## src/rtl/alu_pkg.sv

```systemverilog
// Shared ALU definitions: opcode encodings, default widths and the BIST
// controller state encoding.
package alu_pkg;

  localparam int ALU_DATA_W = 4;
  localparam int ALU_SEL_W  = 3;
  localparam int ALU_RES_W  = 2 * ALU_DATA_W;

  localparam logic [ALU_SEL_W-1:0] ALU_ADD = 3'b000;
  localparam logic [ALU_SEL_W-1:0] ALU_SUB = 3'b001;
  localparam logic [ALU_SEL_W-1:0] ALU_SHL = 3'b010;
  localparam logic [ALU_SEL_W-1:0] ALU_AND = 3'b011;
  localparam logic [ALU_SEL_W-1:0] ALU_OR  = 3'b100;
  localparam logic [ALU_SEL_W-1:0] ALU_NOT = 3'b101;
  localparam logic [ALU_SEL_W-1:0] ALU_XOR = 3'b110;
  localparam logic [ALU_SEL_W-1:0] ALU_SHR = 3'b111;

  typedef logic [2:0] bist_state_t;

  localparam bist_state_t ST_IDLE  = 3'd0;
  localparam bist_state_t ST_DRIVE = 3'd1;
  localparam bist_state_t ST_WAIT  = 3'd2;
  localparam bist_state_t ST_CHECK = 3'd3;
  localparam bist_state_t ST_DONE  = 3'd4;

endpackage

```

## src/rtl/alu_bist_ctrl_if.sv

```systemverilog
// ALU operand/result bus between the BIST controller (master) and the
// ALU under test (slave).
interface alu_bist_ctrl_if #(
  parameter int DATA_W = alu_pkg::ALU_DATA_W,
  parameter int SEL_W  = alu_pkg::ALU_SEL_W,
  parameter int RES_W  = alu_pkg::ALU_RES_W
) ();

  logic [DATA_W-1:0] alu_a;
  logic [DATA_W-1:0] alu_b;
  logic [SEL_W-1:0]  alu_sel;
  logic [RES_W-1:0]  alu_result;

  modport master (
    output alu_a,
    output alu_b,
    output alu_sel,
    input  alu_result
  );

  modport slave (
    input  alu_a,
    input  alu_b,
    input  alu_sel,
    output alu_result
  );

endinterface

```

## src/rtl/alu_ref_model.sv

```systemverilog
// Combinational golden model of the ALU; operands are zero-extended to the
// result width before the operation.
module alu_ref_model #(
  parameter int DATA_W = alu_pkg::ALU_DATA_W,
  parameter int SEL_W  = alu_pkg::ALU_SEL_W,
  parameter int RES_W  = alu_pkg::ALU_RES_W
) (
  input  logic [DATA_W-1:0] a,
  input  logic [DATA_W-1:0] b,
  input  logic [SEL_W-1:0]  sel,
  output logic [RES_W-1:0]  expected
);
  import alu_pkg::*;

  logic [RES_W-1:0] a_x;
  logic [RES_W-1:0] b_x;

  assign a_x = {{(RES_W-DATA_W){1'b0}}, a};
  assign b_x = {{(RES_W-DATA_W){1'b0}}, b};

  always_comb begin
    case (sel)
      ALU_ADD: expected = a_x + b_x;
      ALU_SUB: expected = a_x - b_x;
      ALU_SHL: expected = a_x << b;
      ALU_AND: expected = a_x & b_x;
      ALU_OR:  expected = a_x | b_x;
      ALU_NOT: expected = {{(RES_W-DATA_W){1'b0}}, ~a};
      ALU_XOR: expected = a_x ^ b_x;
      ALU_SHR: expected = a_x >> b;
      default: expected = {RES_W{1'b0}};
    endcase
  end

endmodule

```

## src/rtl/alu_bist_ctrl.sv

```systemverilog
// Exhaustive ALU self-test controller. Optional first-failure capture is
// built only when ALU_BIST_FAIL_LOG_EN is defined.
module alu_bist_ctrl #(
  parameter int DATA_W        = 4,
  parameter int SEL_W         = 3,
  parameter int RES_W         = 8,
  parameter int SETTLE_CYCLES = 1,
  parameter int ERR_W         = 12
) (
  input  logic                clk,
  input  logic                rst,
  input  logic                start,
  alu_bist_ctrl_if.master     alu,
  output logic                busy,
  output logic                done,
  output logic                pass,
  output logic [ERR_W-1:0]    err_count,
  output logic                fail_valid,
  output logic [DATA_W-1:0]   fail_a,
  output logic [DATA_W-1:0]   fail_b,
  output logic [SEL_W-1:0]    fail_sel,
  output logic [RES_W-1:0]    fail_got
);
  import alu_pkg::*;

  localparam int IDX_W = 2 * DATA_W + SEL_W;
  localparam int CNT_W = (SETTLE_CYCLES > 1) ? $clog2(SETTLE_CYCLES) : 1;
  localparam logic [CNT_W-1:0] SETTLE_LAST = CNT_W'(SETTLE_CYCLES - 1);

  bist_state_t        state_q, state_d;
  logic [IDX_W-1:0]   idx_q, idx_d;
  logic [CNT_W-1:0]   settle_q, settle_d;
  logic [DATA_W-1:0]  alu_a_q, alu_a_d;
  logic [DATA_W-1:0]  alu_b_q, alu_b_d;
  logic [SEL_W-1:0]   alu_sel_q, alu_sel_d;
  logic [ERR_W-1:0]   err_q, err_d;
  logic               busy_q, busy_d;
  logic               done_q, done_d;
  logic               pass_q, pass_d;

  logic               start_ok_s;
  logic               mismatch_s;
  logic [RES_W-1:0]   golden_s;

  // The golden value is derived from the vector index, not from the driven operands.
  alu_ref_model #(
    .DATA_W (DATA_W),
    .SEL_W  (SEL_W),
    .RES_W  (RES_W)
  ) u_ref (
    .a        (idx_q[IDX_W-1 -: DATA_W]),
    .b        (idx_q[SEL_W +: DATA_W]),
    .sel      (idx_q[SEL_W-1:0]),
    .expected (golden_s)
  );

  assign start_ok_s = start && ((state_q == ST_IDLE) || (state_q == ST_DONE));
  assign mismatch_s = (alu.alu_result != golden_s);

  always_comb begin
    state_d   = state_q;
    idx_d     = idx_q;
    settle_d  = settle_q;
    alu_a_d   = alu_a_q;
    alu_b_d   = alu_b_q;
    alu_sel_d = alu_sel_q;
    err_d     = err_q;
    case (state_q)
      ST_IDLE, ST_DONE: begin
        if (start_ok_s) begin
          state_d = ST_DRIVE;
          idx_d   = {IDX_W{1'b0}};
          err_d   = {ERR_W{1'b0}};
        end else begin
          state_d = state_q;
        end
      end
      ST_DRIVE: begin
        alu_a_d   = idx_q[IDX_W-1 -: DATA_W];
        alu_b_d   = idx_q[SEL_W +: DATA_W];
        alu_sel_d = idx_q[SEL_W-1:0];
        settle_d  = {CNT_W{1'b0}};
        state_d   = ST_WAIT;
      end
      ST_WAIT: begin
        if (settle_q == SETTLE_LAST) begin
          state_d = ST_CHECK;
        end else begin
          settle_d = settle_q + CNT_W'(1);
        end
      end
      ST_CHECK: begin
        if (mismatch_s && (err_q != {ERR_W{1'b1}})) begin
          err_d = err_q + ERR_W'(1);
        end else begin
          err_d = err_q;
        end
        if (idx_q == {IDX_W{1'b1}}) begin
          state_d = ST_DONE;
        end else begin
          idx_d   = idx_q + IDX_W'(1);
          state_d = ST_DRIVE;
        end
      end
      default: state_d = ST_IDLE;
    endcase
    busy_d = (state_d == ST_DRIVE) || (state_d == ST_WAIT) || (state_d == ST_CHECK);
    done_d = (state_d == ST_DONE);
    pass_d = done_d && (err_d == {ERR_W{1'b0}});
  end

  // Controller state and status registers.
  always_ff @(posedge clk) begin
    if (rst) begin
      state_q   <= ST_IDLE;
      idx_q     <= {IDX_W{1'b0}};
      settle_q  <= {CNT_W{1'b0}};
      alu_a_q   <= {DATA_W{1'b0}};
      alu_b_q   <= {DATA_W{1'b0}};
      alu_sel_q <= {SEL_W{1'b0}};
      err_q     <= {ERR_W{1'b0}};
      busy_q    <= 1'b0;
      done_q    <= 1'b0;
      pass_q    <= 1'b0;
    end else begin
      state_q   <= state_d;
      idx_q     <= idx_d;
      settle_q  <= settle_d;
      alu_a_q   <= alu_a_d;
      alu_b_q   <= alu_b_d;
      alu_sel_q <= alu_sel_d;
      err_q     <= err_d;
      busy_q    <= busy_d;
      done_q    <= done_d;
      pass_q    <= pass_d;
    end
  end

  assign alu.alu_a   = alu_a_q;
  assign alu.alu_b   = alu_b_q;
  assign alu.alu_sel = alu_sel_q;
  assign busy        = busy_q;
  assign done        = done_q;
  assign pass        = pass_q;
  assign err_count   = err_q;

`ifdef ALU_BIST_FAIL_LOG_EN
  logic               fail_valid_q, fail_valid_d;
  logic [DATA_W-1:0]  fail_a_q, fail_a_d;
  logic [DATA_W-1:0]  fail_b_q, fail_b_d;
  logic [SEL_W-1:0]   fail_sel_q, fail_sel_d;
  logic [RES_W-1:0]   fail_got_q, fail_got_d;

  // Only the first mismatch of a run is logged; an accepted start clears it.
  always_comb begin
    fail_valid_d = fail_valid_q;
    fail_a_d     = fail_a_q;
    fail_b_d     = fail_b_q;
    fail_sel_d   = fail_sel_q;
    fail_got_d   = fail_got_q;
    if (start_ok_s) begin
      fail_valid_d = 1'b0;
      fail_a_d     = {DATA_W{1'b0}};
      fail_b_d     = {DATA_W{1'b0}};
      fail_sel_d   = {SEL_W{1'b0}};
      fail_got_d   = {RES_W{1'b0}};
    end else if ((state_q == ST_CHECK) && mismatch_s && !fail_valid_q) begin
      fail_valid_d = 1'b1;
      fail_a_d     = alu_a_q;
      fail_b_d     = alu_b_q;
      fail_sel_d   = alu_sel_q;
      fail_got_d   = alu.alu_result;
    end else begin
      fail_valid_d = fail_valid_q;
    end
  end

  // First-failure capture registers.
  always_ff @(posedge clk) begin
    if (rst) begin
      fail_valid_q <= 1'b0;
      fail_a_q     <= {DATA_W{1'b0}};
      fail_b_q     <= {DATA_W{1'b0}};
      fail_sel_q   <= {SEL_W{1'b0}};
      fail_got_q   <= {RES_W{1'b0}};
    end else begin
      fail_valid_q <= fail_valid_d;
      fail_a_q     <= fail_a_d;
      fail_b_q     <= fail_b_d;
      fail_sel_q   <= fail_sel_d;
      fail_got_q   <= fail_got_d;
    end
  end

  assign fail_valid = fail_valid_q;
  assign fail_a     = fail_a_q;
  assign fail_b     = fail_b_q;
  assign fail_sel   = fail_sel_q;
  assign fail_got   = fail_got_q;
`else
  assign fail_valid = 1'b0;
  assign fail_a     = {DATA_W{1'b0}};
  assign fail_b     = {DATA_W{1'b0}};
  assign fail_sel   = {SEL_W{1'b0}};
  assign fail_got   = {RES_W{1'b0}};
`endif

endmodule
```

## src/flat_wrapper.sv

```systemverilog
// flat-port wrapper written by rule: the top's interface ports become plain ports
module alu_bist_ctrl_flat import alu_pkg::*;
#(
  parameter int DATA_W        = 4,
  parameter int SEL_W         = 3,
  parameter int RES_W         = 8,
  parameter int SETTLE_CYCLES = 1,
  parameter int ERR_W         = 12
)
  (clk, rst, start, busy, done, pass, err_count, fail_valid, fail_a, fail_b, fail_sel, fail_got, alu_alu_a, alu_alu_b, alu_alu_sel, alu_alu_result);
  alu_bist_ctrl_if #(.DATA_W(DATA_W), .SEL_W(SEL_W), .RES_W(RES_W)) alu_i ();
  input  logic clk;
  input  logic rst;
  input  logic start;
  output logic busy;
  output logic done;
  output logic pass;
  output logic [ERR_W-1:0] err_count;
  output logic fail_valid;
  output logic [DATA_W-1:0] fail_a;
  output logic [DATA_W-1:0] fail_b;
  output logic [SEL_W-1:0] fail_sel;
  output logic [RES_W-1:0] fail_got;
  output wire logic [$bits(alu_i.alu_a)-1:0] alu_alu_a;
  output wire logic [$bits(alu_i.alu_b)-1:0] alu_alu_b;
  output wire logic [$bits(alu_i.alu_sel)-1:0] alu_alu_sel;
  input wire logic [$bits(alu_i.alu_result)-1:0] alu_alu_result;
  assign alu_alu_a = alu_i.alu_a;
  assign alu_alu_b = alu_i.alu_b;
  assign alu_alu_sel = alu_i.alu_sel;
  assign alu_i.alu_result = alu_alu_result;
  alu_bist_ctrl #(.DATA_W(DATA_W), .SEL_W(SEL_W), .RES_W(RES_W), .SETTLE_CYCLES(SETTLE_CYCLES), .ERR_W(ERR_W)) u_core (.clk(clk), .rst(rst), .start(start), .alu(alu_i), .busy(busy), .done(done), .pass(pass), .err_count(err_count), .fail_valid(fail_valid), .fail_a(fail_a), .fail_b(fail_b), .fail_sel(fail_sel), .fail_got(fail_got));
endmodule
```

## config.mk

```make
export PLATFORM = asap7
export DESIGN_NAME = alu_bist_ctrl_flat
export DESIGN_NICKNAME = d
export VERILOG_FILES = /design/src/rtl/alu_pkg.sv /design/src/rtl/alu_bist_ctrl_if.sv /design/src/rtl/alu_ref_model.sv /design/src/rtl/alu_bist_ctrl.sv /design/src/flat_wrapper.sv
export SDC_FILE = /design/constraint.sdc
export NUM_CORES = 1
export LEC_CHECK = 0
export BUFFER_PORTS_ARGS = -buffer_cell BUFx2_ASAP7_75t_R
export CAP_MARGIN = 30
export CORE_ASPECT_RATIO = 0.75
export CORE_UTILIZATION = 63
export CORNER = BC
export CTS_CLUSTER_DIAMETER = 40
export CTS_CLUSTER_SIZE = 10
export DETAILED_ROUTE_END_ITERATION = 8
export GPL_TIMING_DRIVEN = 0
export PLACE_DENSITY = 0.88
export SYNTH_ARGS = -nofsm -noshare
export SYNTH_HDL_FRONTEND = slang
export SYNTH_SLANG_ARGS = --single-unit
```

## constraint.sdc

```tcl
# times in ps, capacitances in fF
create_clock -name clk -period 698 [get_ports clk]
set_input_delay 139.6 -clock clk [delete_from_list [all_inputs] [get_ports clk]]
set_output_delay 139.6 -clock clk [all_outputs]
set_load 1 [all_outputs]
```

==> results of run 1 <==
## per-layer routing
layer  wire length [µm]  share of wire [%]  vias to the layer above
M1                    -                  -                     1589
M2                  387                 37                     2099
M3                  477                 45                      336
M4                  166                 16                       38
M5                   26                2.5                        0
M6                    0                  0                        0
M7                    0                  0                        -
## final timing paths
| check | slack [ps] | from | cells after the start | end |
|---|---|---|---|---|
| setup / recovery | 261 | u_core.idx_q[4]$_SDFFE_PP0P_ | 18 | u_core.pass$_SDFF_PP0_ |
| hold / removal | 52 | u_core.alu.alu_sel[2]$_SDFFE_PP0P_ | 2 | u_core.alu.alu_sel[2]$_SDFFE_PP0P_ |
| setup reg to reg | 261 | u_core.idx_q[4]$_SDFFE_PP0P_ | 18 | u_core.pass$_SDFF_PP0_ |
| hold reg to reg | 52 | u_core.alu.alu_sel[2]$_SDFFE_PP0P_ | 2 | u_core.alu.alu_sel[2]$_SDFFE_PP0P_ |
## layout make-up
cell class	count	area (µm²)
fill	420	22.1
clock inverter	1	0.0729
sequential	39	11.4
clock buffer	6	0.437
buffer	49	4.29
timing repair buffer	35	2.55
tap	56	1.63
tie	20	0.875
multi-input combinational	292	31.4
inverter	52	2.43
## metrics by stage
stage	cell area, µm²	instances
2_1_floorplan	50.3	452
3_3_place_gp	54.5	543
3_5_place_dp	54.5	543
4_1_cts	55.0	550
5_1_grt	55.0	550
6_report	55.0	550
## synth_stat cells (3+ instances only)
library cell	n
INVx1	43
DFFHQNx1	39
BUFx2	36
NAND2x1	33
AO21x1	31
OR3x1	26
OA211x2	22
OA21x2	21
AND3x1	20
NOR2x1	19
AND2x2	18
AOI21x1	14
AND4x1	9
OR2x2	8
OR4x1	8
XOR2x2	8
AOI211x1	7
INVx2	7
AO221x1	5
NOR3x1	5
OAI21x1	5
AO32x1	4
BUFx3	4
BUFx4f	4
BUFx6f	4
FAx1	4
OR5x1	4
NAND3x1	3
OA31x2	3
## logic make-up (layout without fill, tap and decap cells)
group | after synthesis | in the layout | synth area share (%)
xor gates and xnor gates | 9 | 9 | 2.92
AOI/OAI and AO/OA | 121 | 121 | 28.6
other | 1 | 20 | 0.0884
buffers and inverters | 101 | 143 | 13.6
and+or+nand+nor | 158 | 158 | 30.2
DFF | 39 | 39 | 23.0
adders and majority gates | 4 | 4 | 1.65
## state kept, by name, summed over array words and instances, names as in the netlist
signal / cells
u_core.alu.alu_a: 4
u_core.alu.alu_b: 4
u_core.alu.alu_sel: 3
u_core.busy: 1
u_core.done: 1
u_core.err_count: 12
u_core.idx_q: 11
u_core.pass: 1
u_core.state_q: 2
## power by group
group	switching (mW)	internal, mW	total (mW)
Combinational	0.0270	0.0241	0.0511
Clock	0.0286	0.0124	0.0410
Sequential	0.00287	0.0926	0.0955
Total	0.0584	0.129	0.188
## worst reg2reg max path: stages (launching register included)
cell and delay [ps]:
DFFHQNx1 54, INVx2 23, FAx1 22, INVx1 13
FAx1 17, INVx1 13, FAx1 34, NAND2x1 8
OA211x2 27, AO21x1 17, AOI211x1 16, NAND3x1 12
AO22x1 28, OA33x2 37, BUFx6f 19, AND4x1 17
AOI211x1 16, AND5x1 32, AND4x2 26
==> impl_metrics.toml, run 1 <==
[timing]
final-hold-violation-count = 0
slew_headroom_pct = 83.8
finalMaxSlewViolations = 0
worst_pin_slew_ps = 51.9
fin_skew_ps = 4.55
layout_setup_ws_ps = 261
finalSetupViolations = 0
setup_tns_ps = 0
fmax_mhz = 2290
period_share_pct = 62.6
rsz0062_at_grt = "no"
fin_crit_ps = 437
holdWs_ps = 52.0

[clock_tree]
clock_latency_ps = 40
clk_path_buf_depth = 2
clkTransAtPathRegs_ps = 26
numCtsBuffers = 5
cts_root_buffer = "BUFx2"
cts_hold_buffers = 0
cts_sinks = 39
cts_tree = "built"
htreeDepth = 2
postCtsResizedCells = 0
cts_setup_buffers = 0

[power_and_ir_drop]
power_leakage_nw = 39.2
power_density_nw_per_um2 = 3410
total_power_mw = 0.188
vdd_drop_max_v = 0.00198

[drt]
wire_per_inst_um = 1.92
drc_errors = 0
via_count = 4062
first_pass_iters = 4
drt_wl_total_mm = 1.06
ant_nets = 0
drt_iter0_drc = 103
viasPerCell = 7.39

[worst_setup_path]
worstPathRequired_ps = 730
slowest_stage = "DFFHQNx1"
cp-start-kind = "flop"
worstSetupPathType = "flop to flop"
cpPeakStageDelay_ps = 54
critPathArrivalTime_ps = 469
crit_family = "compound AO/OA/AOI/OAI gates"
crit_top_cell = "FAx1"
crit_chain = "INVx2 > FAx1 > INVx1 > FAx1 > INVx1 > FAx1 > NAND2x1 > OA211x2 > AO21x1 > AOI211x1 > NAND3x1 > AO22x1 > OA33x2 > BUFx6f > AND4x1 > AOI211x1 > AND5x1 > AND4x2"
cp_max_fo = 10
critical_path_buf_inv_count = 4
endpoint_kind = "flop"

[cells_and_area]
final_cell_mix = "BUFx2, INVx1, DFFHQNx1"
final_nets = 509
antennaDiodeCount = 0
area_delta_synth_final_pct = 11.2
layout_commonest_cell = "BUFx2"
fin_util_pct = 71.3
drive_above_1_share_pct = 38.5

[global_routing]
track_usage_pct = 10.9
grt_max_degree = 12
globalRoute.totalOverflow = 0
grt_first_pass_wirelength_mm = 1.67
grt_util_m4_pct = 2.99
use_m2_pct = 27.2
grt_pass1_vias = 3624
gr-max-usage-layer = "M2"
m3_usage_pct = 20.7

[flow_run]
cap_viol_max_count = 0

[yosys]
synth_top_cell_by_area = "DFFHQNx1"
yosys_warnings = 1
syn_inst = 433
synth_cell_types = 43
async_flop_share_pct = 0
synth_area_leaders = "DFFHQNx1, NAND2x1, AO21x1"
ys_seq_elements = 39
syn_avg_cell_area_um2 = 0.114
synth_top_area_share_pct = 23.0
ys_seq_area_share_pct = 23.0
synth-main-ff-cell = "DFFHQNx1"
synthesis.area_um2 = 49.5

[placed_design]
dp_hpwl_um = 840
portBuffers = 35
routabilityCongestion = 0.585
place_ws_ps = 264

[run_status]
outcome = "finished clean"

[die]
coreArea_um2 = 77.2
die_h_um = 9.68
fp.dieW_um = 12.2
ios = 57
die_area_um2 = 118
row_count = 28
initial_core_util_pct = 64.2

[min_path]
hold_class = "flop to flop"
No activity file was read; power rests on OpenSTA's default activity.
==> run 2: changes to the inputs <==
--- a/config.mk
+++ b/config.mk
@@ -8,13 +8,13 @@
 export BUFFER_PORTS_ARGS = -buffer_cell BUFx2_ASAP7_75t_R
 export CAP_MARGIN = 30
 export CORE_ASPECT_RATIO = 0.75
-export CORE_UTILIZATION = 63
+export CORE_UTILIZATION = 53
 export CORNER = BC
 export CTS_CLUSTER_DIAMETER = 40
 export CTS_CLUSTER_SIZE = 10
 export DETAILED_ROUTE_END_ITERATION = 8
 export GPL_TIMING_DRIVEN = 0
-export PLACE_DENSITY = 0.88
+export PLACE_DENSITY = 0.79
 export SYNTH_ARGS = -nofsm -noshare
 export SYNTH_HDL_FRONTEND = slang
 export SYNTH_SLANG_ARGS = --single-unit
==> constraint.sdc (replaced) <==
# times in ps, capacitances in fF
create_clock -name clk -period 380 [get_ports clk]
set_input_delay 76 -clock clk [delete_from_list [all_inputs] [get_ports clk]]
set_output_delay 76 -clock clk [all_outputs]
set_load 1 [all_outputs]
==> impl_metrics.toml, run 2 (synthesized netlist as in run 1, its figures left out) <==
[clock_tree]
clkTransAtPathRegs_ps = 22
cts_root_buffer = "BUFx4"
cts_hold_buffers = 0
cts_tree = "built"
clk_path_buf_depth = 2
cts_sinks = 39
clock_latency_ps = 44
htreeDepth = 2
numCtsBuffers = 5

[worst_setup_path]
cp-start-kind = "flop"
crit_family = "compound AO/OA/AOI/OAI gates"
critPathArrivalTime_ps = 445
critical_path_buf_inv_count = 4
endpoint_kind = "flop"
worstSetupPathType = "flop to flop"
cp_max_fo = 10
cpPeakStageDelay_ps = 40
crit_chain = "BUFx4f > INVx1 > FAx1 > INVx1 > FAx1 > NAND2x1 > OA211x2 > AO21x1 > AOI211x1 > AO21x1 > AO22x2 > OA33x2 > BUFx6f > AND4x1 > AOI211x1 > AND5x1 > AND4x2"
slowest_stage = "DFFHQNx1"
worstPathRequired_ps = 417

[power_and_ir_drop]
power_leakage_nw = 42.5
p_switching_mw = 0.110
comb_power_share_pct = 22.9
seq_power_share_pct = 42.5
total_power_mw = 0.413
internal_power_mw = 0.303
power_frac_clock_pct = 34.6
vdd_drop_max_v = 0.00657
power_density_nw_per_um2 = 7210
p_sw_share_pct = 26.7

[drt]
ant_nets = 0
via_count = 4138
wire_per_inst_um = 1.99
drt_iter0_drc = 132
drt_wl_total_mm = 1.13
drc_errors = 0
viasPerCell = 7.29
first_pass_iters = 4

[placed_design]
postPlaceCellArea_um2 = 54.7
dp_cells = 547
portBuffers = 35
routabilityCongestion = 0.587
place_ws_ps = -51.7
dp_hpwl_um = 870

[timing]
worst_pin_slew_ps = 51.9
final-hold-violation-count = 0
slew_headroom_pct = 83.8
fin_skew_ps = 3.99
fmax_mhz = 2450
finalMaxSlewViolations = 0
layout_setup_ws_ps = -27.7
finalSetupViolations = 2
rsz0062_at_grt = "yes"
setup_tns_ps = -38.7
period_share_pct = 107
fin_crit_ps = 408

[cells_and_area]
final_cells = 568
post-route-cell-area_um2 = 57.3
final_nets = 522
area_delta_synth_final_pct = 15.8
final_cell_mix = "BUFx2, INVx1, DFFHQNx1"
largest_reg_flops = 12
drive_above_1_share_pct = 41.3
antennaDiodeCount = 0
layout_commonest_cell = "BUFx2"

[min_path]
hold_class = "primary input to flop"

[global_routing]
globalRoute.totalOverflow = 0
grt_first_pass_wirelength_mm = 1.83
grt_max_degree = 13
track_usage_pct = 10.1
grt_pass1_vias = 3781

[run_status]
violations = "setup timing"
outcome = "complete, but fails checks"

[die]
die_area_um2 = 136
ios = 57
fp.dieW_um = 13.2
initial_core_util_pct = 54.9
row_count = 30
coreArea_um2 = 90.1
die_h_um = 10.4

[flow_run]
cap_viol_max_count = 0
[run 2: area by class of cell]
type / instances / area [µm²]
Clock buffer: 8 / 1.25
Tie cell: 20 / 0.875
Multi-Input combinational cell: 292 / 31.6
Sequential cell: 39 / 11.4
Timing Repair Buffer: 48 / 3.69
Tap cell: 60 / 1.75
Buffer: 49 / 4.32
Fill cell: 508 / 32.8
Inverter: 52 / 2.49
[run 2: per-layer routing]
layer  track usage [%]  wire length [µm]  part of all wire [%]
M6                   0                 0                     0
M5                1.43                17                   1.5
M4                2.93               160                    14
M7                   0                 0                     0
M3                19.0               502                    44
M2                25.8               447                    40
[run 2: stage by stage]
step	utilization (%)	hold slack, ps
6_report	63.6	43.6
5_1_grt	63.6	43.7
4_1_cts	63.4	44.4
3_5_place_dp	60.7	51.6
3_3_place_gp	60.7	51.4
2_1_floorplan	-	48.3
[run 2: final timing paths]
kind                                         start  slack (ps)                                to  cells past startpoint
setup / recovery      u_core.idx_q[9]$_SDFFE_PP0P_         -28            u_core.pass$_SDFF_PP0_                     17
hold / removal                                 rst          44     u_core.idx_q[10]$_SDFFE_PP0P_                      2
setup reg to reg      u_core.idx_q[9]$_SDFFE_PP0P_         -28            u_core.pass$_SDFF_PP0_                     17
hold reg to reg   u_core.alu.alu_a[2]$_SDFFE_PP0P_          52  u_core.alu.alu_a[2]$_SDFFE_PP0P_                      2
[run 2: power by group through the flow]
stage	Clock [mW]	Sequential [mW]	Combinational, mW
after floorplan	0	0.181	0.0748
after global placement	0	0.182	0.0927
after detailed placement	0	0.182	0.0936
after CTS	0.144	0.176	0.0939
after global routing	0.147	0.176	0.0994
final	0.143	0.176	0.0945
[run 2: timing repair]
action | CTS | global route
cloned | 1 | 0
setup buffers | 11 | 1
endpoints found under the setup margin | 4 | 7
gates resized for setup | 5 | 3
hold endpoints to repair | 0 | 0
pin swaps | 16 | 8
